### config.mk
export PLATFORM = ihp-sg13g2
export DESIGN_NAME = multicycle_control_fsm
export DESIGN_NICKNAME = d
export VERILOG_FILES = /design/src/rtl/multicycle_control_fsm.sv
export SDC_FILE = /design/constraint.sdc
export NUM_CORES = 1
export LEC_CHECK = 0
export ABC_CLOCK_PERIOD_IN_PS = 1100
export BUFFER_PORTS_ARGS = -buffer_cell sg13g2_buf_2
export CORE_MARGIN = 22
export CORE_UTILIZATION = 50
export CTS_CLUSTER_SIZE = 4
export DETAILED_ROUTE_END_ITERATION = 8
export GPL_TIMING_DRIVEN = 0
export PLACE_DENSITY_LB_ADDON = 0.12
export REMOVE_ABC_BUFFERS = 1
export SYNTH_ARGS = -nofsm -noshare
export SYNTH_HDL_FRONTEND = slang
export SYNTH_SLANG_ARGS = --single-unit
### constraint.sdc
create_clock -name clk -period 1.1 [get_ports clk]
set_input_delay 0.22 -clock clk [delete_from_list [all_inputs] [get_ports clk]]
set_output_delay 0.22 -clock clk [all_outputs]
set_load 0.03 [all_outputs]
### src/rtl/multicycle_control_fsm.sv
// Control sequencer for the shared-memory, single-ALU MIPS multicycle datapath.
// Walks each instruction through fetch/decode/execute/memory/writeback, stalls
// on the memory ready handshake, traps on unknown opcodes and counts retirements.
module multicycle_control_fsm #(
  parameter int CNT_W = 32
) (
  input  logic             clk,
  input  logic             reset,
  input  logic [5:0]       opcode,
  input  logic             mem_ready,
  output logic             pc_write,
  output logic             pc_write_cond,
  output logic [1:0]       pc_source,
  output logic             i_or_d,
  output logic             mem_read,
  output logic             mem_write,
  output logic             ir_write,
  output logic             mdr_write,
  output logic             mem_to_reg,
  output logic             reg_dst,
  output logic             reg_write,
  output logic             link,
  output logic             alu_src_a,
  output logic [1:0]       alu_src_b,
  output logic [1:0]       alu_op,
  output logic [3:0]       state,
  output logic             instr_retired,
  output logic [CNT_W-1:0] retired_count,
  output logic             illegal_op
);

  typedef enum logic [3:0] {
    S_FETCH     = 4'd0,
    S_DECODE    = 4'd1,
    S_MEM_ADDR  = 4'd2,
    S_MEM_READ  = 4'd3,
    S_MEM_WB    = 4'd4,
    S_MEM_WRITE = 4'd5,
    S_EXEC_R    = 4'd6,
    S_R_WB      = 4'd7,
    S_BRANCH    = 4'd8,
    S_JUMP      = 4'd9,
    S_JR_EXEC   = 4'd10,
    S_TRAP      = 4'd11
  } state_t;

  localparam logic [5:0] OP_RTYPE = 6'b000000;
  localparam logic [5:0] OP_LW    = 6'b100011;
  localparam logic [5:0] OP_SW    = 6'b101011;
  localparam logic [5:0] OP_BEQ   = 6'b000100;
  localparam logic [5:0] OP_JAL   = 6'b000011;
  localparam logic [5:0] OP_JR    = 6'b001000;

  state_t           state_q;
  state_t           state_d;
  logic [CNT_W-1:0] count_q;
  logic             illegal_q;

  // Next-state selection; memory states hold until the access completes.
  always_comb begin
    state_d = state_q;
    case (state_q)
      S_FETCH:     if (mem_ready) state_d = S_DECODE;
      S_DECODE: begin
        case (opcode)
          OP_RTYPE:      state_d = S_EXEC_R;
          OP_LW, OP_SW:  state_d = S_MEM_ADDR;
          OP_BEQ:        state_d = S_BRANCH;
          OP_JAL:        state_d = S_JUMP;
          OP_JR:         state_d = S_JR_EXEC;
          default:       state_d = S_TRAP;
        endcase
      end
      S_MEM_ADDR:  state_d = (opcode == OP_LW) ? S_MEM_READ : S_MEM_WRITE;
      S_MEM_READ:  if (mem_ready) state_d = S_MEM_WB;
      S_MEM_WB:    state_d = S_FETCH;
      S_MEM_WRITE: if (mem_ready) state_d = S_FETCH;
      S_EXEC_R:    state_d = S_R_WB;
      S_R_WB:      state_d = S_FETCH;
      S_BRANCH:    state_d = S_FETCH;
      S_JUMP:      state_d = S_FETCH;
      S_JR_EXEC:   state_d = S_FETCH;
      S_TRAP:      state_d = S_TRAP;
      default:     state_d = S_FETCH;
    endcase
  end

  // Control decode from the registered state; the ready-qualified strobes are
  // Mealy so the IR/PC/MDR load lands on the exact cycle memory completes.
  always_comb begin
    pc_write      = 1'b0;
    pc_write_cond = 1'b0;
    pc_source     = 2'b00;
    i_or_d        = 1'b0;
    mem_read      = 1'b0;
    mem_write     = 1'b0;
    ir_write      = 1'b0;
    mdr_write     = 1'b0;
    mem_to_reg    = 1'b0;
    reg_dst       = 1'b0;
    reg_write     = 1'b0;
    link          = 1'b0;
    alu_src_a     = 1'b0;
    alu_src_b     = 2'b00;
    alu_op        = 2'b00;
    instr_retired = 1'b0;
    if (!reset) begin
      case (state_q)
        S_FETCH: begin
          mem_read  = 1'b1;
          alu_src_b = 2'b01;
          ir_write  = mem_ready;
          pc_write  = mem_ready;
        end
        S_DECODE: begin
          alu_src_b = 2'b11;
        end
        S_MEM_ADDR: begin
          alu_src_a = 1'b1;
          alu_src_b = 2'b10;
        end
        S_MEM_READ: begin
          mem_read  = 1'b1;
          i_or_d    = 1'b1;
          mdr_write = mem_ready;
        end
        S_MEM_WB: begin
          reg_write     = 1'b1;
          mem_to_reg    = 1'b1;
          instr_retired = 1'b1;
        end
        S_MEM_WRITE: begin
          mem_write     = 1'b1;
          i_or_d        = 1'b1;
          instr_retired = mem_ready;
        end
        S_EXEC_R: begin
          alu_src_a = 1'b1;
          alu_op    = 2'b10;
        end
        S_R_WB: begin
          reg_write     = 1'b1;
          reg_dst       = 1'b1;
          instr_retired = 1'b1;
        end
        S_BRANCH: begin
          alu_src_a     = 1'b1;
          alu_op        = 2'b01;
          pc_write_cond = 1'b1;
          pc_source     = 2'b01;
          instr_retired = 1'b1;
        end
        S_JUMP: begin
          // PC already holds PC+4 here, so it is the link value.
          pc_write      = 1'b1;
          pc_source     = 2'b10;
          reg_write     = 1'b1;
          link          = 1'b1;
          instr_retired = 1'b1;
        end
        S_JR_EXEC: begin
          pc_write      = 1'b1;
          pc_source     = 2'b11;
          instr_retired = 1'b1;
        end
        default: begin
        end
      endcase
    end
  end

  // State register, retirement counter and sticky illegal-opcode flag.
  always_ff @(posedge clk) begin
    if (reset) begin
      state_q   <= S_FETCH;
      count_q   <= '0;
      illegal_q <= 1'b0;
    end else begin
      state_q <= state_d;
      if (instr_retired) count_q <= count_q + CNT_W'(1);
      if (state_d == S_TRAP) illegal_q <= 1'b1;
    end
  end

  assign state         = state_q;
  assign retired_count = count_q;
  assign illegal_op    = illegal_q;

endmodule

==> results_dict.tcl, run 1 <==
set metrics [dict create \
    max_freq_mhz 699 \
    fin_nets 450 \
    drive_above_1_share 0.389 \
    synthMuxAreaShare 0.00412 \
    ys_warn_count 1 \
    vias 2560 \
    globalRouteOverflowTotal 0 \
    synth_cell_types 36 \
    diodes 0 \
    synth_comb_area_leader "simple AND/OR/NAND/NOR gates" \
    drv_cap 0 \
    startpoint_type "flip-flop" \
    min_path_cells 2 \
    drc 0 \
    dp_cells 390 \
    place.port_buffers 64 \
    ioPinCount 65 \
    grt_pass1_wl_mm 16.7 \
    final_cells 442 \
    place_congestion 0.542 \
    drv_fanout 0 \
    wl_per_cell_microns 25.5 \
    core_area_sq_mm 0.00849 \
    grt_util_all_layers 0.0784 \
    die_area_sq_mm 0.0190 \
    ir_drop_v 0.00758 \
    cts_buffers 9 \
    fillers 373 \
    hold_viol 0 \
    h-tree-depth 3 \
    drtIter0Drc 154 \
    yosys.area_share.simple 0.372 \
    fin_ws_ns -0.330 \
    synth.largest_area_cell "dfrbpq_1" \
    synth-compound-area-share 0.0515 \
    p_leak_nw 179 \
    maxSlewViolCount 0 \
    insertion_delay_ns 0.23 \
    grt_start_max_net_pins 9 \
    cts.sinks 37 \
    taps 0 \
    cp.required_ns 0.88 \
    cp_max_fo 4 \
    finalSetupViolCount 54 \
    rows 24 \
    cts_tree "built" \
    ant_nets 0 \
    skew_ns 0.00919 \
    clk_pin_slew_ns 0.05 \
    vias_per_cell 5.79 \
    hold_path_class "input pin to flip-flop" \
    synthToLayoutAreaGrowth_pct 45.5 \
    synthXorXnorAreaFrac 0.0956 \
    grt_setup_unrepaired "yes" \
    finalCriticalPeriod_ns 1.43 \
    worstMarginPinSlew_ns 0.333 \
    slew_headroom 0.867 \
    cts_hold_buf 0 \
    wl_mm 11.3 \
    grt_pass1_vias 2516 \
    metal2Wirelength_mm 6.19 \
    wl_metal3_mm 4.52 \
    critPathBufInv 5 \
    wl_metal4_microns 562 \
    ys_ff_latch 37 \
    critical_path.max_stage_delay_ns 0.20 \
    antenna_found_initial 0 \
    synth_top_area_frac 0.412 \
    root_buffer "buf_4" \
    post-dp-hpwl_mm 7.29 \
    cp.arrival_ns 1.21 \
    crit_family "buffers and inverters" \
    netlist_top_cells_area "dfrbpq_1 41%, xnor2_1 7.6%, nor2_1 7.3%" \
    endpoint_kind "output pin" \
    path_cells "buf_8, buf_16, nand2b_1, buf_2, inv_4, nor2_2, a22oi_1, nor2_1, buf_4" \
    first_pass_iters 4 \
    period_share 1.30 \
    violations "negative setup slack" \
    start_util 0.519 \
    status "finished, violations left" \
    postLayoutCoreUtil 0.754 \
    fp.dieH_microns 138 \
    syn_area_sq_mm 0.00440 \
    synth_ff_type "dfrbpq_1" \
    cts.path.max_buffers 2 \
    syn_avg_cell_area_sq_um 15.5 \
    worstRegToRegCells 11 \
    yosysMostFrequentCell "nor2_1" \
    cp_slowest_cell "dfrbpq_2" \
    worstSetupPathType "flip-flop to output pin" \
    crit_cells 9 \
    yosysSeqAreaShare 0.412 \
    postSynthCellCount 284 \
    die_width_microns 138 \
    synthTopCellsByCount "44 x nor2_1, 37 x dfrbpq_1, 23 x xnor2_1" \
    powerDensity_mw_per_mm2 593 \
]
==> metal layers <==
layer / track usage / share of wire
Metal2: 0.215 / 0.55
Metal3: 0.111 / 0.40
Metal4: 0.00122 / 0.050
Metal5: 0 / 0
==> per-stage QoR <==
stage	hold slack (ns)	setup WS (ns)	TNS (ns)	cell area (sq um)	power [mW]
after CTS	0.148	-0.298	-10.30	6180	3.63
after floorplan	0.270	-0.744	-19.94	4420	2.36
after global routing	0.138	-0.440	-15.93	6410	3.94
final	0.151	-0.330	-11.84	6410	3.80
after detailed placement	0.286	-0.876	-29.72	5190	2.63
after global placement	0.277	-1.10	-36.00	5000	2.57
==> final cells by class <==
| type | count | area, sq um | area share |
|---|---|---|---|
| Clock buffer | 9 | 131 | 0.0204 |
| Clock inverter | 3 | 16.3 | 0.00255 |
| Inverter | 5 | 38.1 | 0.00595 |
| Multi-Input combinational cell | 220 | 2520 | 0.394 |
| Sequential cell | 37 | 1840 | 0.287 |
| Tie cell | 37 | 269 | 0.0419 |
| Timing Repair Buffer | 131 | 1590 | 0.249 |
==> state kept, by name (all words and copies together), names as in the netlist <==
register,flops
illegal_op,1
retired_count,32
state,4
==> worst register-to-register path: stages (launching register included) <==
cell,delay [ns]
dfrbpq_2,0.20
buf_8,0.08
buf_16,0.07
buf_2,0.09
nand2_1,0.09
a22oi_1,0.11
buf_4,0.11
buf_8,0.09
buf_8,0.09
nor4_2,0.17
xnor2_1,0.13
nor2_1,0.05
==> final timing paths <==
| check | startpoint | endpoint | slack, ns |
|---|---|---|---|
| max reg2reg | state[1] | retired_count[18] | -0.30 |
| min | reset | retired_count[26] | 0.15 |
| min reg2reg | illegal_op | illegal_op | 0.30 |
| max | state[1] | reg_write | -0.33 |
==> cells in the final DEF (no fill, tap or decap), drive strengths merged <==
master and n:
a21o 3, a21oi 8, a221oi 1, a22oi 3, and2 8, and3 6, and4 3, buf 140
dfrbpq 37, inv 8, mux2 1, nand2 22, nand2b 11, nand3 14, nand3b 2, nand4 10
nor2 44, nor2b 6, nor3 9, nor4 25, o21ai 7, or2 6, or3 2, tiehi 37
xnor2 23, xor2 6
==> kinds of logic after synthesis <==
| family | Yosys count |
|---|---|
| compound gates | 22 |
| xor+xnor | 29 |
| buf+inv | 26 |
| flops | 37 |
| mux | 1 |
| other cells | 1 |
| simple gates | 168 |
==> where the power goes <==
part           internal (mW)  switching (mW)
clock network          0.308           0.324
registers               1.89          0.0341
logic                  0.609           0.636
total                   2.80           0.994
==> what timing repair did <==
action                     4_1_cts  5_1_grt
pin swaps                       25       18
setup endpoints to repair       55       55
resized for setup              114       20
setup buffers                   27       15
Power figures use the tool's default switching activity.
==> run 2, diff against run 1 <==
--- a/config.mk
+++ b/config.mk
@@ -7,8 +7,8 @@
 export LEC_CHECK = 0
 export ABC_CLOCK_PERIOD_IN_PS = 1100
 export BUFFER_PORTS_ARGS = -buffer_cell sg13g2_buf_2
-export CORE_MARGIN = 22
-export CORE_UTILIZATION = 50
+export CORE_MARGIN = 17
+export CORE_UTILIZATION = 45
 export CTS_CLUSTER_SIZE = 4
 export DETAILED_ROUTE_END_ITERATION = 8
 export GPL_TIMING_DRIVEN = 0
==> run 2 against run 1 <==
  * The run still ends with negative setup slack unresolved
  * Register-to-register slack improved by 0.03 ns
  * Clock power is essentially flat
  * Worst hold slack improved by 0.12 ns
  * Setup slack improved by 0.059 ns
  * Flip-flop and latch count unchanged
  * Clock skew is 0.0048 ns lower
  * Critical path depth increased by 2
  * Critical endpoint is now retired_count[8]
  * Core utilization is 1.8 points lower
  * Non-clock buffer count increased by 29
==> results_dict.tcl, run 2 (synthesis gave the netlist of run 1 again) <==
set metrics [dict create \
    status "finished, violations left" \
    violations "negative setup slack" \
    powerDensity_mw_per_mm2 574 \
    ant_nets 0 \
    cp_max_fo 5 \
    wl_metal3_mm 4.46 \
    fillers 372 \
    drv_cap 0 \
    cp.required_ns 1.20 \
    root_buffer "buf_4" \
    die_area_sq_mm 0.0177 \
    drv_fanout 0 \
    synthToLayoutAreaGrowth_pct 55.4 \
    power_mw 3.93 \
    insertion_delay_ns 0.22 \
    startpoint_type "flip-flop" \
    drive_above_1_share 0.412 \
    final_common_cell "buf_1" \
    slew_headroom 0.906 \
    wl_mm 11.7 \
    diodes 0 \
    p_leak_nw 217 \
    fin_ws_ns -0.271 \
    wl_per_cell_microns 24.7 \
    fp.dieH_microns 133 \
    grt_setup_unrepaired "yes" \
    min_to "retired_count[23]" \
    final_cell_mix "60 x buf_1, 57 x buf_2, 37 x tiehi, 36 x nor2_1, 34 x buf_8" \
    cts.sinks 37 \
    grtUsagemetal4 0 \
    path_cells "buf_8, nand2b_1, or2_1, a22oi_1, buf_4, buf_1, buf_8, buf_16, nor4_2, xnor2_1, nor2_1" \
    cp_slowest_cell "dfrbpq_2" \
    vias_per_cell 5.68 \
    drc 0 \
    cts.path.max_buffers 2 \
    max_freq_mhz 729 \
    worstHoldStart "reset" \
    fin_tns_setup_ns -8.94 \
    largest_reg_flops 32 \
    hold_path_class "input pin to flip-flop" \
    grt_start_max_net_pins 9 \
    grt_pass1_wl_mm 17.1 \
    crit_top_cell "buf_8" \
    metal3_usage 0.126 \
    fin_nets 479 \
    worstSetupPathType "flip-flop to flip-flop" \
    rows 25 \
    gr-max-usage-layer "Metal2" \
    cts_hold_buf 0 \
    place_congestion 0.518 \
    period_share 1.25 \
    critical_path.max_stage_delay_ns 0.20 \
    hold_viol 0 \
    worstMarginPinSlew_ns 0.236 \
    ir_drop_v 0.00548 \
    vias 2676 \
    die_width_microns 133 \
    reg2reg_from "state[1]" \
    endpoint_kind "flip-flop" \
    maxSlewViolCount 0 \
    use_metal2 0.233 \
    worstRegToRegCells 11 \
    wl_metal4_microns 464 \
    cp.arrival_ns 1.47 \
    drtIter0Drc 179 \
    clk_pin_slew_ns 0.04 \
    taps 0 \
    start_util 0.474 \
    cts_tree "built" \
    r2r_slack_ns -0.27 \
    place.port_buffers 64 \
    rr_endpoint "retired_count[8]" \
    post-dp-hpwl_mm 6.89 \
    finalCriticalPeriod_ns 1.37 \
    finalSetupViolCount 52 \
    first_pass_iters 4 \
    skew_ns 0.00440 \
    core_area_sq_mm 0.00930 \
    metal2Wirelength_mm 6.73 \
    globalRouteOverflowTotal 0 \
    antenna_found_initial 0 \
    ioPinCount 65 \
    grt_pass1_vias 2561 \
    cts_buffers 9 \
    min_path_cells 4 \
    h-tree-depth 3 \
    grt_util_all_layers 0.0864 \
]
[run 2: cell count changes in the layout (fill, tap and decap cells not counted), moves of 3 or more]
| cell | before | now |
|---|---|---|
| nor3_1 | 4 | 0 |
| nand2_1 | 17 | 14 |
| buf_2 | 62 | 57 |
| buf_4 | 20 | 16 |
| dfrbpq_2 | 13 | 18 |
| buf_1 | 33 | 60 |
| nand2_2 | 5 | 8 |
| dfrbpq_1 | 24 | 19 |
| nor3_2 | 5 | 9 |
| buf_8 | 23 | 34 |
[run 2: how the worst max path moves through the flow]
stage          slack (ns)                 to  cells past startpoint      from
5_1_grt             -0.35   retired_count[3]                     11  state[1]
3_5_place_dp        -0.70          alu_src_a                     10     reset
3_3_place_gp        -1.07  retired_count[16]                      6  state[1]
4_1_cts             -0.22      instr_retired                      7  state[1]
2_1_floorplan       -0.74      instr_retired                      4  state[1]
6_report            -0.27   retired_count[8]                     11  state[1]
[run 2: repair_timing]
action	4_1_cts	5_1_grt
resized for setup	138	32
hold endpoints to repair	0	0
endpoints found under the setup margin	52	54
cloned	0	0
pin swaps	55	51
setup buffers	53	28
[run 2: where the power goes]
| group | internal [mW] | total, mW | switching (mW) |
|---|---|---|---|
| clock network | 0.308 | 0.630 | 0.322 |
| logic | 0.697 | 1.38 | 0.687 |
| registers | 1.89 | 1.91 | 0.0268 |
| total | 2.89 | 3.93 | 1.04 |
[run 2: stage by stage]
step / instances / area [sq um] / setup WS, ns / hold WS (ns) / utilization
2_1_floorplan: 299 / 4420 / -0.744 / 0.270 / -
3_3_place_gp: 363 / 5000 / -1.07 / 0.283 / 0.537
3_5_place_dp: 389 / 5190 / -0.700 / 0.288 / 0.558
4_1_cts: 448 / 6480 / -0.223 / 0.261 / 0.696
5_1_grt: 471 / 6840 / -0.355 / 0.289 / 0.736
6_report: 471 / 6840 / -0.271 / 0.267 / 0.736
[run 2: cell type report]
| type | instances | area (sq um) | share of cell area |
|---|---|---|---|
| sequential | 37 | 1850 | 0.270 |
| clock inverter | 3 | 16.3 | 0.00239 |
| clock buffer | 9 | 131 | 0.0191 |
| tie | 37 | 269 | 0.0392 |
| inverter | 5 | 36.3 | 0.00530 |
| timing repair buffer | 160 | 1950 | 0.284 |
| multi-input combinational | 220 | 2600 | 0.380 |
[run 2: worst max-delay path: cells and delay by family (launching register included)]
| kind | cells | cell delay (ns) |
|---|---|---|
| buffers and inverters | 5 | 0.49 |
| xor gates and xnor gates | 1 | 0.11 |
| and+or+nand+nor | 4 | 0.34 |
| DFF | 1 | 0.20 |
| AOI/OAI and AO/OA | 1 | 0.13 |
[run 2: metal layers]
metal	vias up	part of all wire
Metal1	1348	-
Metal2	1259	0.58
Metal3	69	0.38
Metal4	0	0.040
Metal5	-	0
